### src/rtl/adc_uart_tx.sv
// adc_uart_tx: serialises 12-bit ADC samples (plus OTR flag) as two UART bytes
// Ports:
//   CLK          system clock, rising edge
//   RST          asynchronous active-low reset
//   ADC_BIT      12-bit sample, latched with ADC_OTR on accept
//   ADC_OTR      out-of-range flag, carried in the header byte
//   SAMPLE_VALID source has a sample to send
//   SAMPLE_READY block is idle and will accept a sample this cycle
//   UART_TX      registered serial line, idle high
//   BUSY         a frame is in flight (always ~SAMPLE_READY)
// Optional feature: define ADC_UART_TX_PARITY_EN for an even-parity bit per byte.
module adc_uart_tx #(
    parameter int BAUD_DIV = 50
) (
    input  logic        CLK,
    input  logic        RST,
    input  logic [11:0] ADC_BIT,
    input  logic        ADC_OTR,
    input  logic        SAMPLE_VALID,
    output logic        SAMPLE_READY,
    output logic        UART_TX,
    output logic        BUSY
);
    localparam logic [15:0] RELOAD = 16'(BAUD_DIV - 1);
    typedef enum logic [2:0] {
        IDLE,
        START,
        DATA,
`ifdef ADC_UART_TX_PARITY_EN
        PARITY,
`endif
        STOP
    } state_t;
    state_t      state, state_n;
    logic [15:0] baud_cnt, baud_n;
    logic [2:0]  bit_cnt, bit_n;
    logic        byte_idx, idx_n;
    logic [12:0] sample, sample_n;
    logic        tx, tx_n;
    logic [7:0]  cur_byte;
    logic        tick;
    // Header byte has bit 7 set so a receiver can find sample boundaries.
    assign cur_byte = byte_idx ? {2'b00, sample[5:0]} : {1'b1, sample[12:6]};
    assign tick = baud_cnt == 16'd0;
    always_comb begin
        state_n  = state;
        bit_n    = bit_cnt;
        idx_n    = byte_idx;
        sample_n = sample;
        tx_n     = tx;
        baud_n   = (state == IDLE) ? baud_cnt : tick ? RELOAD : baud_cnt - 16'd1;
        case (state)
            IDLE: if (SAMPLE_VALID) begin
                sample_n = {ADC_OTR, ADC_BIT};
                idx_n    = 1'b0;
                bit_n    = 3'd0;
                baud_n   = RELOAD;
                tx_n     = 1'b0;
                state_n  = START;
            end
            START: if (tick) begin
                state_n = DATA;
                bit_n   = 3'd0;
                tx_n    = cur_byte[0];
            end
            DATA: if (tick) begin
                if (bit_cnt == 3'd7) begin
`ifdef ADC_UART_TX_PARITY_EN
                    state_n = PARITY;
                    tx_n    = ^cur_byte;
`else
                    state_n = STOP;
                    tx_n    = 1'b1;
`endif
                end else begin
                    bit_n = bit_cnt + 3'd1;
                    tx_n  = cur_byte[bit_n];
                end
            end
`ifdef ADC_UART_TX_PARITY_EN
            PARITY: if (tick) begin
                state_n = STOP;
                tx_n    = 1'b1;
            end
`endif
            STOP: if (tick) begin
                if (!byte_idx) begin
                    idx_n   = 1'b1;
                    state_n = START;
                    tx_n    = 1'b0;
                end else begin
                    idx_n   = 1'b0;
                    state_n = IDLE;
                end
            end
            default: state_n = IDLE;
        endcase
    end
    always_ff @(posedge CLK or negedge RST) begin
        if (!RST) begin
            state    <= IDLE;
            baud_cnt <= 16'd0;
            bit_cnt  <= 3'd0;
            byte_idx <= 1'b0;
            sample   <= 13'd0;
            tx       <= 1'b1;
        end else begin
            state    <= state_n;
            baud_cnt <= baud_n;
            bit_cnt  <= bit_n;
            byte_idx <= idx_n;
            sample   <= sample_n;
            tx       <= tx_n;
        end
    end
    assign UART_TX      = tx;
    assign BUSY         = state != IDLE;
    assign SAMPLE_READY = state == IDLE;
endmodule

### config.mk
export PLATFORM = asap7
export DESIGN_NAME = adc_uart_tx
export DESIGN_NICKNAME = d
export VERILOG_FILES = /design/src/rtl/adc_uart_tx.sv
export SDC_FILE = /design/constraint.sdc
export NUM_CORES = 1
export LEC_CHECK = 0
export ABC_AREA = 1
export BUFFER_PORTS_ARGS = -buffer_cell BUFx2_ASAP7_75t_R
export CAP_MARGIN = 20
export CORE_MARGIN = 0.75
export CORE_UTILIZATION = 40
export CORNER = BC
export CTS_CLUSTER_DIAMETER = 15
export DETAILED_ROUTE_END_ITERATION = 12
export SETUP_SLACK_MARGIN = 50.0
export SYNTH_ARGS = -nofsm -noshare
export SYNTH_HDL_FRONTEND = slang
export SYNTH_SLANG_ARGS = --single-unit
### constraint.sdc
# times in ps, capacitances in fF
create_clock -name CLK -period 190 [get_ports CLK]
set_clock_uncertainty 20 [all_clocks]
set_input_delay 38 -clock CLK [delete_from_list [all_inputs] [get_ports CLK]]
set_output_delay 38 -clock CLK [all_outputs]
set_load 1 [all_outputs]
-- Word-level counts from Yosys, hierarchy flattened
Cells that the tools add are included.
- eq/ne operators: 11
- $lt $le $gt $ge: 1
- multiplexer cells: 29
- reduce and logical (&&, ||, !) cells: 11
- shifts and indexed selects: 0
- $mul: 0
- bitwise operators: 0
- $add $sub $neg: 2
- div/mod/pow operators: 0
- operators by type and width (cell ; count):
    16-bit 2-to-1 mux ; 4
    3-bit 2-to-1 mux ; 9
    16-bit zero test ; 1
    16-bit by 1-bit subtractor with 16-bit output (second input constant) ; 1
    2-bit inequality test (second input constant) ; 7
    3-bit case mux with 4 select lines ; 1
    1-bit 2-to-1 mux ; 10
    5-bit AND reduction ; 2
    3-bit case mux with 3 select lines ; 1
    8-bit 2-to-1 mux ; 1
    3-bit by 2-bit equality test with 1-bit output (second input constant) ; 2
    6-bit AND reduction ; 1
    3-bit nonzero test ; 2
    3-bit by 4-bit less-than comparator with 1-bit output (second input constant) ; 1
    1-bit case mux with 4 select lines ; 1
    4-bit nonzero test ; 1
    3-bit by 1-bit adder with 3-bit output (second input constant) ; 1
    1-bit binary-select mux with 3-bit select ; 1
    3-bit by 1-bit equality test with 1-bit output (second input constant) ; 1
    3-bit equality test (second input constant) ; 1
    3-bit zero test ; 1
    3-bit AND reduction ; 1
    1-bit case mux with 2 select lines ; 1
    2-bit AND reduction ; 1
    2-bit nonzero test ; 1
- bits in registers: 37
- bits in writable memories: 0
- bits in latches: 0
- logic and storage cells: 60
- input port bits: 16
- ROM bits: 0
- memories: 0
- output and inout bits: 3

-- Depth between registers and ports, before layout
Gate-level depths: netlist of run 1.
- depth after elaboration: 6
- depth in mapped cells: 9
- mapped depth without buffers: 9

-- Least setup slack after synthesis of run 1
No wires, ideal clock.
- path kind: reg2reg
- from: register baud_cnt[0]
- to: register bit_cnt[0]
- slack: -9.8 ps
- buffers on the path: 0
- period minus slack after synthesis: 199.8 ps
- cell stages (with the launch flop): 8
- library setup time: 14.9 ps
- arrival: 164.8 ps
- path through: DFFASRHQNx1 -> NAND2x2 -> NOR2x2 -> NAND2x2 -> OAI21x1 -> NAND3x1 -> NOR2x1 -> NOR2x2
- cells in the longest elaborated chain, start to end: 3
- RTL lines (item ; RTL line ; text):
    start: declaration ; 35 ; logic [15:0] baud_cnt, baud_n;
    start signal: assignment ; 109 ; baud_cnt <= baud_n;
    16-bit zero test * ; 44 ; assign tick = baud_cnt == 16'd0;
    2-bit inequality test (no line) ; -- ;
    5-bit AND reduction (no line) * ; -- ;
    end signal: assignment ; 110 ; bit_cnt <= bit_n;
    end: declaration ; 36 ; logic [2:0] bit_cnt, bit_n;
Mark *: on every way between the ends. The rest lies on a longest branch, timed or not.
A chain may end at the register's enable or synchronous reset.

-- Worst setup path in the final report of run 1
- from: register state[1]
- to: output port BUSY
- cells in the longest elaborated chain, start to end: 1
- RTL lines (item ; RTL line ; text):
    start: declaration ; 34 ; state_t state, state_n;
    start signal: assignment ; 108 ; state <= state_n;
    3-bit nonzero test ; 117 ; assign BUSY = state != IDLE;
    end: declaration ; 22 ; output logic BUSY
No other way between the ends.

==> run summary, run 1 <==
=================================================================================
Peak supply drop ...................................................      2829 uV
Critical Path Sink Type ............................................   output pin
Register share of total power ......................................        51.7%
Number of flip-flops and latches in the synthesized netlist ........           36
Instance count of the mapped netlist ...............................          237
Setup WS post-layout ...............................................    -9.780 ps
Worst-case hold path end point .....................................    sample[7]
Post-synthesis cell area ...........................................   34.00 um^2
Total non-filler cell area in the finished layout ..................   48.29 um^2
Number of DRC violations after detailed-routing iteration 0 ........           62
Crit path required time ............................................       132 ps
Hold WC Path Type ..................................................    in -> reg
Crit-path max cell delay ...........................................        48 ps
Capture instance of the worst register-to-register path ............   bit_cnt[1]
Die span in x ......................................................     10.72 um
Crit-path slowest cell .............................................  DFFASRHQNx1
Part of the Yosys area used for sequential elements ................       40.14%
Placed Area ........................................................   41.98 um^2
Post-Syn Area per Cell .............................................  0.1435 um^2
Vias in the first global route .....................................         2411
Ys async rst share .................................................       100.0%
Worst-margin pin slew ..............................................     52.76 ps
Violations in the final reports .................................... setup timing
Number of iterations in the first detailed-routing pass ............            2
Final cell utilization of the core .................................       59.04%
FILL cells .........................................................          419
Sw power ...........................................................    0.1170 mW
Core outline area ..................................................   81.79 um^2
Internal Dissipation ...............................................    0.3087 mW
Floorplan die area .................................................   114.9 um^2
Chip Height ........................................................     10.72 um
Clock root buffer master ...........................................        BUFx2
Combinational cell fraction of total power .........................         8.1%
Most frequently used flop master after synthesis ...................  DFFASRHQNx1
Overall Global Routing Usage .......................................       7.581%
Synth area leaders ................................................. DFFASRHQNx1 40%, NAND2x1 8.0%, NOR2x1 8.0%
Average detailed-routed wire length per instance ...................     1.484 um
Nets@finish ........................................................          389
Sw Ratio ...........................................................       27.48%
HPWL after detailed placement ......................................     471.2 um
Number of stages on the worst hold path ............................            3
Internal reg-to-reg setup slack ....................................        -6 ps
Yosys top cell area share ..........................................       40.14%
Launching point of the worst reg2reg path ..........................  baud_cnt[1]
Clock buffers created by TritonCTS .................................            5
Final-report max-slew violation count ..............................            0
Most common cell after layout, fill and taps aside .................        BUFx2
Clock latency reported for the late side of the worst-skew pair ....        39 ps
Status ............................................................. finished, violations left
Top Ports ..........................................................           19
Setup TNS Final ....................................................    -44.36 ps
Cell Pwr Density ................................................... 8815 nW/um^2
Count of input and output buffers ..................................           18
Synthesis-to-layout area growth ....................................       42.02%
Post-layout min period .............................................     199.8 ps
CP startpoint kind .................................................         flop
Number of H-tree levels ............................................            2
Critical Setup Path Class ..........................................   reg -> out
CTS tree ...........................................................         done
Number of buffers between clock root and the deepest sink ..........            2
Portion of total power attributed to the clock network .............        40.3%
Largest net degree at the start of global routing ..................           22
Cell type contributing the most total cell area after synthesis ....  DFFASRHQNx1
Most frequent cells in the layout .................................. 52 x BUFx2, 40 x BUFx3, 36 x DFFASRHQNx1, 36 x TIEHIx1, 28 x NAND2x1
DP Cell Count ......................................................          386
Total count of hold-check failures in the final report .............            0
Initial Utilization ................................................       41.57%
Leftover overflow at the end of global routing .....................            0
Vias after detailed routing ........................................         2486
RSZ-0062 raised after global routing ...............................          yes
Timing-limited maximum frequency ...................................    5.006 GHz
Largest fanout of any net on the critical path .....................            2
Slew Limit Headroom ................................................       83.51%
Register-to-Register Path Depth ....................................            7
# setup viols final ................................................           12
Yosys warning count ................................................            1
Standby leakage power ..............................................     35.72 nW
Final standard cell count with taps included and fillers excluded ..          440
CP arrival .........................................................       142 ps
Worst min-delay path startpoint ....................................   ADC_BIT[7]
Number of cell rows ................................................           33
DRT Wirelength .....................................................       653 um
Cell variety after synth ...........................................           31
Gpl congestion .....................................................       0.5520
Via density ........................................................        5.650
Antenna cell count .................................................            0
Routed Antenna Nets ................................................            0
Num Clock Sinks ....................................................           36
Clock slew seen by the registers of the worst setup and hold paths .        26 ps
Post-route fraction of the period consumed by the critical path ....       105.1%
Drc violations .....................................................            0
List of cells traversed by the critical path ....................... AND2x6 > INVx8 > BUFx12f > BUFx6f
Proportion of layout cells with a drive suffix above 1 .............       46.79%
Global-route wire length before repair .............................      1087 um
Max cap viols ......................................................            0
=================================================================================
[flip-flops by register name, summed over array words and instances, names as in the netlist]
register and cells:
bit_cnt 3, state 2, byte_idx 1, sample 13
UART_TX 1, baud_cnt 16
[power groups by stage]
stage	Combinational [mW]	Clock (mW)	Sequential (mW)
after global routing	0.0366	0.180	0.220
after floorplan	0.00651	0	0.227
after detailed placement	0.0208	0	0.227
final	0.0343	0.171	0.220
after CTS	0.0307	0.172	0.220
after global placement	0.0209	0	0.227
[area by class of cell]
type	count	area, um^2	share of cell area [%]
multi-input combinational	166	19.26	39.89
sequential	36	13.65	28.26
timing repair buffer	104	9.871	20.44
tap	66	1.925	3.986
tie	36	1.575	3.261
inverter	24	1.327	2.748
clock buffer	8	0.6853	1.419
[layer usage]
| layer | GRT usage [%] | vias to the layer above | wire, um |
|---|---|---|---|
| M7 | 0 | - | 0 |
| M5 | 1.578 | 0 | 11 |
| M2 | 18.61 | 1389 | 285 |
| M4 | 1.768 | 13 | 33 |
| M1 | - | 1001 | - |
| M6 | 0 | 0 | 0 |
| M3 | 14.97 | 83 | 323 |
[what timing repair did]
action | in CTS | in global routing
hold buffers | 22 | 7
setup buffers | 13 | 0
endpoints found under the setup margin | 39 | 39
pin swaps | 12 | 3
endpoints found under the hold margin | 29 | 7
cloned | 4 | 0
resized for setup | 42 | 6
[worst max path at each step]
| stage | from | slack (ps) | endpoint |
|---|---|---|---|
| global placement | baud_cnt[2] | -0.7 | bit_cnt[1] |
| finish | state[1] | -10 | BUSY |
| detailed placement | baud_cnt[2] | -3 | bit_cnt[1] |
| CTS | state[0] | -9 | BUSY |
| global route | baud_cnt[1] | -14 | bit_cnt[1] |
| floorplan | baud_cnt[0] | -9 | bit_cnt[0] |
[worst max-delay path, delay by kind of cell, from the launching register on]
kind / cells / cell delay, ps
buffers and inverters: 3 / 28
and+or+nand+nor: 1 / 24
DFF: 1 / 48
[through the flow]
stage / total power, mW / worst slack (ps) / hold slack (ps)
after floorplan: 0.2340 / -8.818 / -7.792
after global placement: 0.2482 / -0.7302 / 25.48
after detailed placement: 0.2482 / -2.892 / 25.52
after CTS: 0.4231 / -8.541 / 0.06829
after global routing: 0.4369 / -14.35 / 0.1603
final: 0.4257 / -9.780 / 1.811
[Yosys cell counts (all sizes together), types with 3 or more instances]
cell / instances
DFFASRHQN: 36
AO21: 18
XOR2: 10
AND3: 4
OAI22: 9
NAND2: 39
OA21: 4
NAND3: 3
AND4: 6
OAI21: 13
AOI21: 11
NOR2: 36
INV: 24
AND2: 5
BUF: 10
[cell families after synthesis]
| kind of cell | after synthesis | synth area share, % |
|---|---|---|
| compound gates | 56 | 18.27 |
| xor+xnor | 12 | 5.660 |
| buf+inv | 34 | 6.947 |
| flops | 36 | 40.14 |
| other cells | 1 | 0.1286 |
| simple gates | 98 | 28.86 |
Power figures use the tool's default switching activity.
==> inputs of run 2 (changes only) <==
- clock period: 190 -> 241 ps (I/O delays scaled with it)
==> run 2 against run 1 <==
Effect of this change: die area unchanged; the flow finishes with violations (hold timing); global-route usage down 0.66 points; highest routed layer unchanged; critical path type unchanged; sequential cell count unchanged; cell count down 7.7%; non-clock buffer count down 33.
==> run summary, run 2 (synthesis results as in run 1) <==
========================================================================================
Number of buffers between clock root and the deepest sink .................            2
Via density ...............................................................        5.813
Standby leakage power .....................................................     29.49 nW
Vias after detailed routing ...............................................         2360
DRT Wirelength ............................................................       609 um
M4 Routed Length ..........................................................        40 um
HPWL after detailed placement .............................................     434.6 um
List of cells traversed by the critical path .............................. AND2x6 > INVx8 > BUFx6f
Launching point of the worst reg2reg path .................................     state[1]
Worst hold-check slack ....................................................   -0.7099 ps
Register-to-Register Path Depth ...........................................            9
Total count of hold-check failures in the final report ....................            4
Violations in the final reports ...........................................  hold timing
Drc violations ............................................................            0
Leading registers by flop count ........................................... baud_cnt (16), sample (13), bit_cnt (3)
Setup WS post-layout ......................................................     39.30 ps
Crit-path slowest cell ....................................................  DFFASRHQNx1
Chip Height ...............................................................     10.72 um
CP arrival ................................................................       134 ps
Worst-margin pin slew .....................................................     87.24 ps
Floorplan die area ........................................................   114.9 um^2
Final-report max-slew violation count .....................................            0
M2 WL .....................................................................       269 um
FILL cells ................................................................          440
Routed Antenna Nets .......................................................            0
Hold WC Path Type .........................................................  in -> async
Final standard cell count with taps included and fillers excluded .........          406
Register share of total power .............................................        51.7%
Post-route fraction of the period consumed by the critical path ...........       83.69%
Internal Dissipation ......................................................    0.2470 mW
Sw power ..................................................................   0.08846 mW
Clock buffers created by TritonCTS ........................................            5
Synthesis-to-layout area growth ...........................................       29.03%
Num Clock Sinks ...........................................................           36
Internal reg-to-reg setup slack ...........................................        42 ps
Most frequent cells in the layout ......................................... 36 x DFFASRHQNx1, 36 x TIEHIx1, 34 x BUFx2, 34 x BUFx3, 29 x NOR2x1
Vias in the first global route ............................................         2178
Category of cells accounting for the largest share of critical-path delay .   flip-flops
Number of DRC violations after detailed-routing iteration 0 ...............           40
Critical Setup Path Class .................................................   reg -> out
Proportion of layout cells with a drive suffix above 1 ....................       37.35%
Worst setup slack before clock tree synthesis .............................     28.79 ps
CP startpoint kind ........................................................         flop
CTS tree ..................................................................         done
Portion of total power attributed to the clock network ....................        42.1%
Post-layout min period ....................................................     201.7 ps
Sw Ratio ..................................................................       26.37%
Antenna cell count ........................................................            0
Clock root buffer master ..................................................        BUFx2
Timing-limited maximum frequency ..........................................    4.958 GHz
Largest net degree at the start of global routing .........................           27
Buf+Inv Stages, Crit Path .................................................            2
Peak supply drop ..........................................................      3401 uV
Nets@finish ...............................................................          356
Wire length on M3 .........................................................       290 um
Power consumption .........................................................    0.3355 mW
Capture instance of the worst register-to-register path ...................   bit_cnt[1]
Critical Path Sink Type ...................................................   output pin
Initial Utilization .......................................................       41.57%
Number of iterations in the first detailed-routing pass ...................            2
Global-route wire length before repair ....................................       992 um
Count of input and output buffers .........................................           18
Setup TNS Final ...........................................................         0 ps
Combinational cell fraction of total power ................................         6.2%
Number of H-tree levels ...................................................            2
Top Ports .................................................................           19
Clock latency reported for the late side of the worst-skew pair ...........        39 ps
Die span in x .............................................................     10.72 um
Cell Pwr Density .......................................................... 7647 nW/um^2
RSZ-0062 raised after global routing ......................................          yes
Core outline area .........................................................   81.79 um^2
DP Cell Count .............................................................          357
Clock slew seen by the registers of the worst setup and hold paths ........        25 ps
Register name with the most flops .........................................     baud_cnt
Average detailed-routed wire length per instance ..........................     1.500 um
Slew Limit Headroom .......................................................       72.74%
Leftover overflow at the end of global routing ............................            0
Overall Global Routing Usage ..............................................       6.917%
Status .................................................................... finished, violations left
Crit path required time ...................................................       173 ps
Gpl congestion ............................................................       0.5549
Number of cell rows .......................................................           33
Crit-path max cell delay ..................................................        49 ps
Largest fanout of any net on the critical path ............................            5
Max cap viols .............................................................            0
Largest register FFs ......................................................           16
# setup viols final .......................................................            0
========================================================================================
[run 2: cell count changes in the layout (fill, tap and decap cells not counted)]
cell	previous run	this run
BUFx8	1	2
BUFx2	52	34
AND3x4	1	0
INVx2	4	3
NOR2x2	19	7
BUFx4f	1	0
AND3x1	3	4
BUFx3	40	34
NOR2x1	17	29
BUFx6f	15	8
INVx1	17	18
BUFx12f	3	0
[run 2: worst max-delay path by stage]
stage,from,endpoint,slack [ps],cells after the start
6_report,state[1],BUSY,39,3
3_5_place_dp,state[0],bit_cnt[0],29,7
4_1_cts,baud_cnt[3],bit_cnt[1],37,7
3_3_place_gp,state[0],bit_cnt[1],27,7
2_1_floorplan,baud_cnt[0],bit_cnt[0],41,7
5_1_grt,state[1],BUSY,35,3
[run 2: cell type report]
class | count | area (um^2) | area share [%]
tap | 66 | 1.925 | 4.387
multi-input combinational | 166 | 18.44 | 42.04
sequential | 36 | 13.65 | 31.11
tie | 36 | 1.575 | 3.589
timing repair buffer | 71 | 6.255 | 14.26
inverter | 24 | 1.312 | 2.991
clock buffer | 7 | 0.7144 | 1.628
[run 2: power groups by stage]
stage,clock (mW),sequential [mW],combinational (mW)
final,0.141,0.174,0.0208
after global routing,0.146,0.174,0.0224
after CTS,0.143,0.174,0.0198
after detailed placement,0,0.179,0.0160
after global placement,0,0.179,0.0160
after floorplan,0,0.179,0.00517
[run 2: routing by layer]
layer | global-route usage [%] | share of wire [%] | vias to the layer above
M6 | 0 | 0 | 0
M3 | 12.81 | 48 | 90
M1 | - | - | 934
M7 | 0 | 0 | -
M2 | 17.90 | 44 | 1325
M5 | 1.315 | 1.1 | 0
M4 | 1.840 | 6.6 | 11
[run 2: repair_timing]
action / 4_1_cts / 5_1_grt
resized for setup: 9 / 13
pin swaps: 13 / 19
gates cloned: 1 / 0
setup endpoints to repair: 22 / 31
hold endpoints to repair: 11 / 2
hold buffers: 11 / 2
setup buffers: 13 / 15
[run 2: metrics by stage]
step	utilization (%)	area (um^2)	hold WS (ps)
floorplan	-	35.55	2.408
detailed placement	47.29	38.68	24.55
global route	53.64	43.87	0.8288
CTS	51.02	41.73	0.02288
global placement	47.29	38.68	24.08
finish	53.64	43.87	-0.7099
==> inputs of run 3 (changes only) <==
- ABC_AREA: 1 -> 0
- clock period: 241 -> 185 ps (I/O delays scaled with it)
==> run 3 against run 2 <==
Effect of this change: the run ends with setup timing unresolved; critical path depth increased by 4; combinational power rose to 58 times the previous value; global-route usage is 1.1 points higher; sequential share of layout area fell by 2.5 points; final area is 8.7% higher; non-clock buffer count increased by 51; critical endpoint is now baud_cnt[12].
==> run summary, run 3 <==
========================================================================================
M4 Routed Length ..........................................................        33 um
Capture instance of the worst register-to-register path ................... baud_cnt[12]
Most instantiated library cell after synthesis ............................  DFFASRHQNx1
Total count of hold-check failures in the final report ....................            0
M2 WL .....................................................................       273 um
Top Ports .................................................................           19
Number of DRC violations after detailed-routing iteration 0 ...............           21
Crit-path max cell delay ..................................................        46 ps
DRT Wirelength ............................................................       629 um
Vias after detailed routing ...............................................         2521
Crit-path slowest cell ....................................................  DFFASRHQNx1
Cell variety after synth ..................................................           33
Worst hold-check slack ....................................................     2.452 ps
Count of input and output buffers .........................................           18
DP Cell Count .............................................................          375
Overall Global Routing Usage ..............................................       8.044%
Ys async rst share ........................................................       100.0%
Worst setup slack before clock tree synthesis .............................    -31.43 ps
Final standard cell count with taps included and fillers excluded .........          430
CP arrival ................................................................       225 ps
Cell Pwr Density .......................................................... 38830 nW/um^2
Initial Utilization .......................................................       40.80%
Timing-limited maximum frequency ..........................................    4.557 GHz
Register-to-Register Path Depth ...........................................            7
Num Clock Sinks ...........................................................           36
Wire length on M3 .........................................................       314 um
Worst-case hold path end point ............................................    sample[0]
Number of H-tree levels ...................................................            2
Die span in x .............................................................     10.25 um
Drc violations ............................................................            0
Post-route fraction of the period consumed by the critical path ...........       118.6%
CP startpoint kind ........................................................         flop
Clock latency reported for the late side of the worst-skew pair ...........        40 ps
Chip Height ...............................................................     10.25 um
Number of buffers between clock root and the deepest sink .................            2
Critical Setup Path Class .................................................   reg -> reg
Status .................................................................... finished, violations left
Instance count of the mapped netlist ......................................          210
M2 track demand over resource in global routing ...........................       20.00%
Most frequent cells in the layout ......................................... 58 x BUFx3, 44 x BUFx2, 36 x DFFASRHQNx1, 36 x TIEHIx1, 32 x AO21x1
FILL cells ................................................................          398
Critical Path Sink Type ...................................................         flop
List of cells traversed by the critical path .............................. BUFx3 > AND5x2 > AND3x4 > AND3x4 > AND2x4 > AND3x1 > AO21x1
Largest net degree at the start of global routing .........................           24
M4 usage ..................................................................       1.793%
Violations in the final reports ........................................... setup timing
Largest register FFs ......................................................           16
Leading registers by flop count ........................................... baud_cnt (16), sample (13), bit_cnt (3)
Clock buffers created by TritonCTS ........................................            5
Clock root buffer master ..................................................        BUFx2
Via density ...............................................................        5.863
Slew Limit Headroom .......................................................       85.63%
Vias in the first global route ............................................         2341
HPWL after detailed placement .............................................       445 um
Worst-margin pin slew .....................................................     45.98 ps
Worst min-delay path startpoint ...........................................   ADC_BIT[0]
Largest fanout of any net on the critical path ............................            3
Average detailed-routed wire length per instance ..........................     1.463 um
Core outline area .........................................................   75.12 um^2
Routed Antenna Nets .......................................................            0
Launching point of the worst reg2reg path .................................  baud_cnt[0]
Most frequently used flop master after synthesis ..........................  DFFASRHQNx1
Total non-filler cell area in the finished layout .........................   47.68 um^2
Max cap viols .............................................................            0
Part of the Yosys area used for sequential elements .......................       44.53%
Setup WS post-layout ......................................................    -34.42 ps
CTS tree ..................................................................         done
Post-layout min period ....................................................     219.4 ps
RSZ-0062 raised after global routing ......................................          yes
Number of cell rows .......................................................           32
Leftover overflow at the end of global routing ............................            0
Yosys top cell area share .................................................       44.53%
Category of cells accounting for the largest share of critical-path delay . simple AND/OR/NAND/NOR gates
Nets@finish ...............................................................          382
Most common cell after layout, fill and taps aside ........................        BUFx3
Gpl congestion ............................................................       0.5625
Internal reg-to-reg setup slack ...........................................       -34 ps
M3 layer usage reported by global route ...................................       15.81%
Synthesis-to-layout area growth ...........................................       55.57%
Post-Syn Area per Cell ....................................................  0.1459 um^2
Standby leakage power .....................................................     30.41 nW
Final-report max-slew violation count .....................................            0
Global-route wire length before repair ....................................      1056 um
Hold WC Path Type .........................................................    in -> reg
CP most frequent cell .....................................................       AND3x4
Number of iterations in the first detailed-routing pass ...................            3
Antenna cell count ........................................................            0
Crit path required time ...................................................       191 ps
Number of stages on the worst hold path ...................................            3
Clock slew seen by the registers of the worst setup and hold paths ........        28 ps
Proportion of layout cells with a drive suffix above 1 ....................       52.73%
Number of flip-flops and latches in the synthesized netlist ...............           36
Synth area leaders ........................................................ DFFASRHQNx1 45%, AO21x1 9.1%, NAND2x1 5.7%
Peak supply drop ..........................................................      8108 uV
Register name with the most flops .........................................     baud_cnt
Yosys warning count .......................................................            1
Buf+Inv Stages, Crit Path .................................................            1
# setup viols final .......................................................           31
Cell type contributing the most total cell area after synthesis ...........  DFFASRHQNx1
Floorplan die area ........................................................   105.1 um^2
Stages on worst setup path ................................................            7
Post-synthesis cell area ..................................................   30.65 um^2
Top Usage Layer GRT .......................................................           M2
Placed Area ...............................................................   40.11 um^2
Post-synth top cells ...................................................... 36 x DFFASRHQNx1, 32 x AO21x1, 20 x NAND2x1, 17 x INVx1, 12 x NOR2x1
Setup TNS Final ...........................................................    -603.8 ps
========================================================================================
[run 3: cell types whose count changed after synthesis, sizes merged, moves of 7 or more]
| cell | previous run | this run |
|---|---|---|
| AO21 | 18 | 32 |
| OA21 | 4 | 11 |
| OA211 | 0 | 7 |
| OAI21 | 13 | 2 |
| NOR2 | 36 | 13 |
| OAI22 | 9 | 2 |
| XOR2 | 10 | 0 |
| NAND2 | 39 | 22 |
[run 3: where the power goes]
part,total [mW],internal (mW),switching [mW]
sequential,0.466,0.379,0.0864
combinational,1.21,0.719,0.490
clock,0.177,0.0765,0.100
total,1.85,1.17,0.677
[run 3: worst max-delay path by stage]
| stage | to | start | slack [ps] |
|---|---|---|---|
| finish | baud_cnt[12] | baud_cnt[0] | -34 |
| global route | baud_cnt[12] | baud_cnt[0] | -37 |
| CTS | baud_cnt[12] | baud_cnt[0] | -32 |
| detailed placement | baud_cnt[14] | baud_cnt[2] | -31 |
| global placement | baud_cnt[14] | baud_cnt[2] | -30 |
| floorplan | baud_cnt[14] | baud_cnt[1] | -42 |
[run 3: timing repair]
action,CTS,global route
hold endpoints to repair,26,1
setup buffers,20,3
gates resized for setup,35,19
pin swaps,28,9
endpoints found under the setup margin,39,39
cloned,1,0
hold buffers,23,1
[run 3: metrics by stage]
stage	utilization, %	total power, mW
6_report	63.47	1.851
5_1_grt	63.47	1.915
4_1_cts	61.16	1.734
3_5_place_dp	53.40	1.335
3_3_place_gp	53.40	1.331
2_1_floorplan	-	1.084
[run 3: layout make-up]
| cell class | instances | area [um^2] | area share, % |
|---|---|---|---|
| timing repair buffer | 122 | 12.15 | 25.47 |
| multi-input combinational | 147 | 16.94 | 35.54 |
| clock inverter | 1 | 0.08748 | 0.1835 |
| clock buffer | 6 | 0.5978 | 1.254 |
| tap | 64 | 1.866 | 3.914 |
| tie | 36 | 1.575 | 3.303 |
| inverter | 18 | 0.8165 | 1.713 |
| sequential | 36 | 13.65 | 28.62 |
[run 3: metal layers]
metal  up-vias  part of all wire (%)
M7           -                     0
M1        1005                     -
M4          10                   5.2
M3         117                    50
M2        1389                    43
M6           0                     0
M5           0                   1.3
[run 3: logic make-up (layout without fill, tap and decap cells)]
family / count (synthesis) / after routing / synth area share [%]
AOI/OAI and AO/OA: 65 / 65 / 21.98
xor gates and xnor gates: 4 / 4 / 2.141
buffers and inverters: 26 / 147 / 5.043
DFF: 36 / 36 / 44.53
other: 1 / 36 / 0.1427
and+or+nand+nor: 78 / 78 / 26.17
[run 3: worst reg2reg max path: cells and delay by family (launching register included)]
family          cells  stage delay [ps]
compound gates      1               12
buf+inv             1               17
flops               1               46
simple gates        5              110
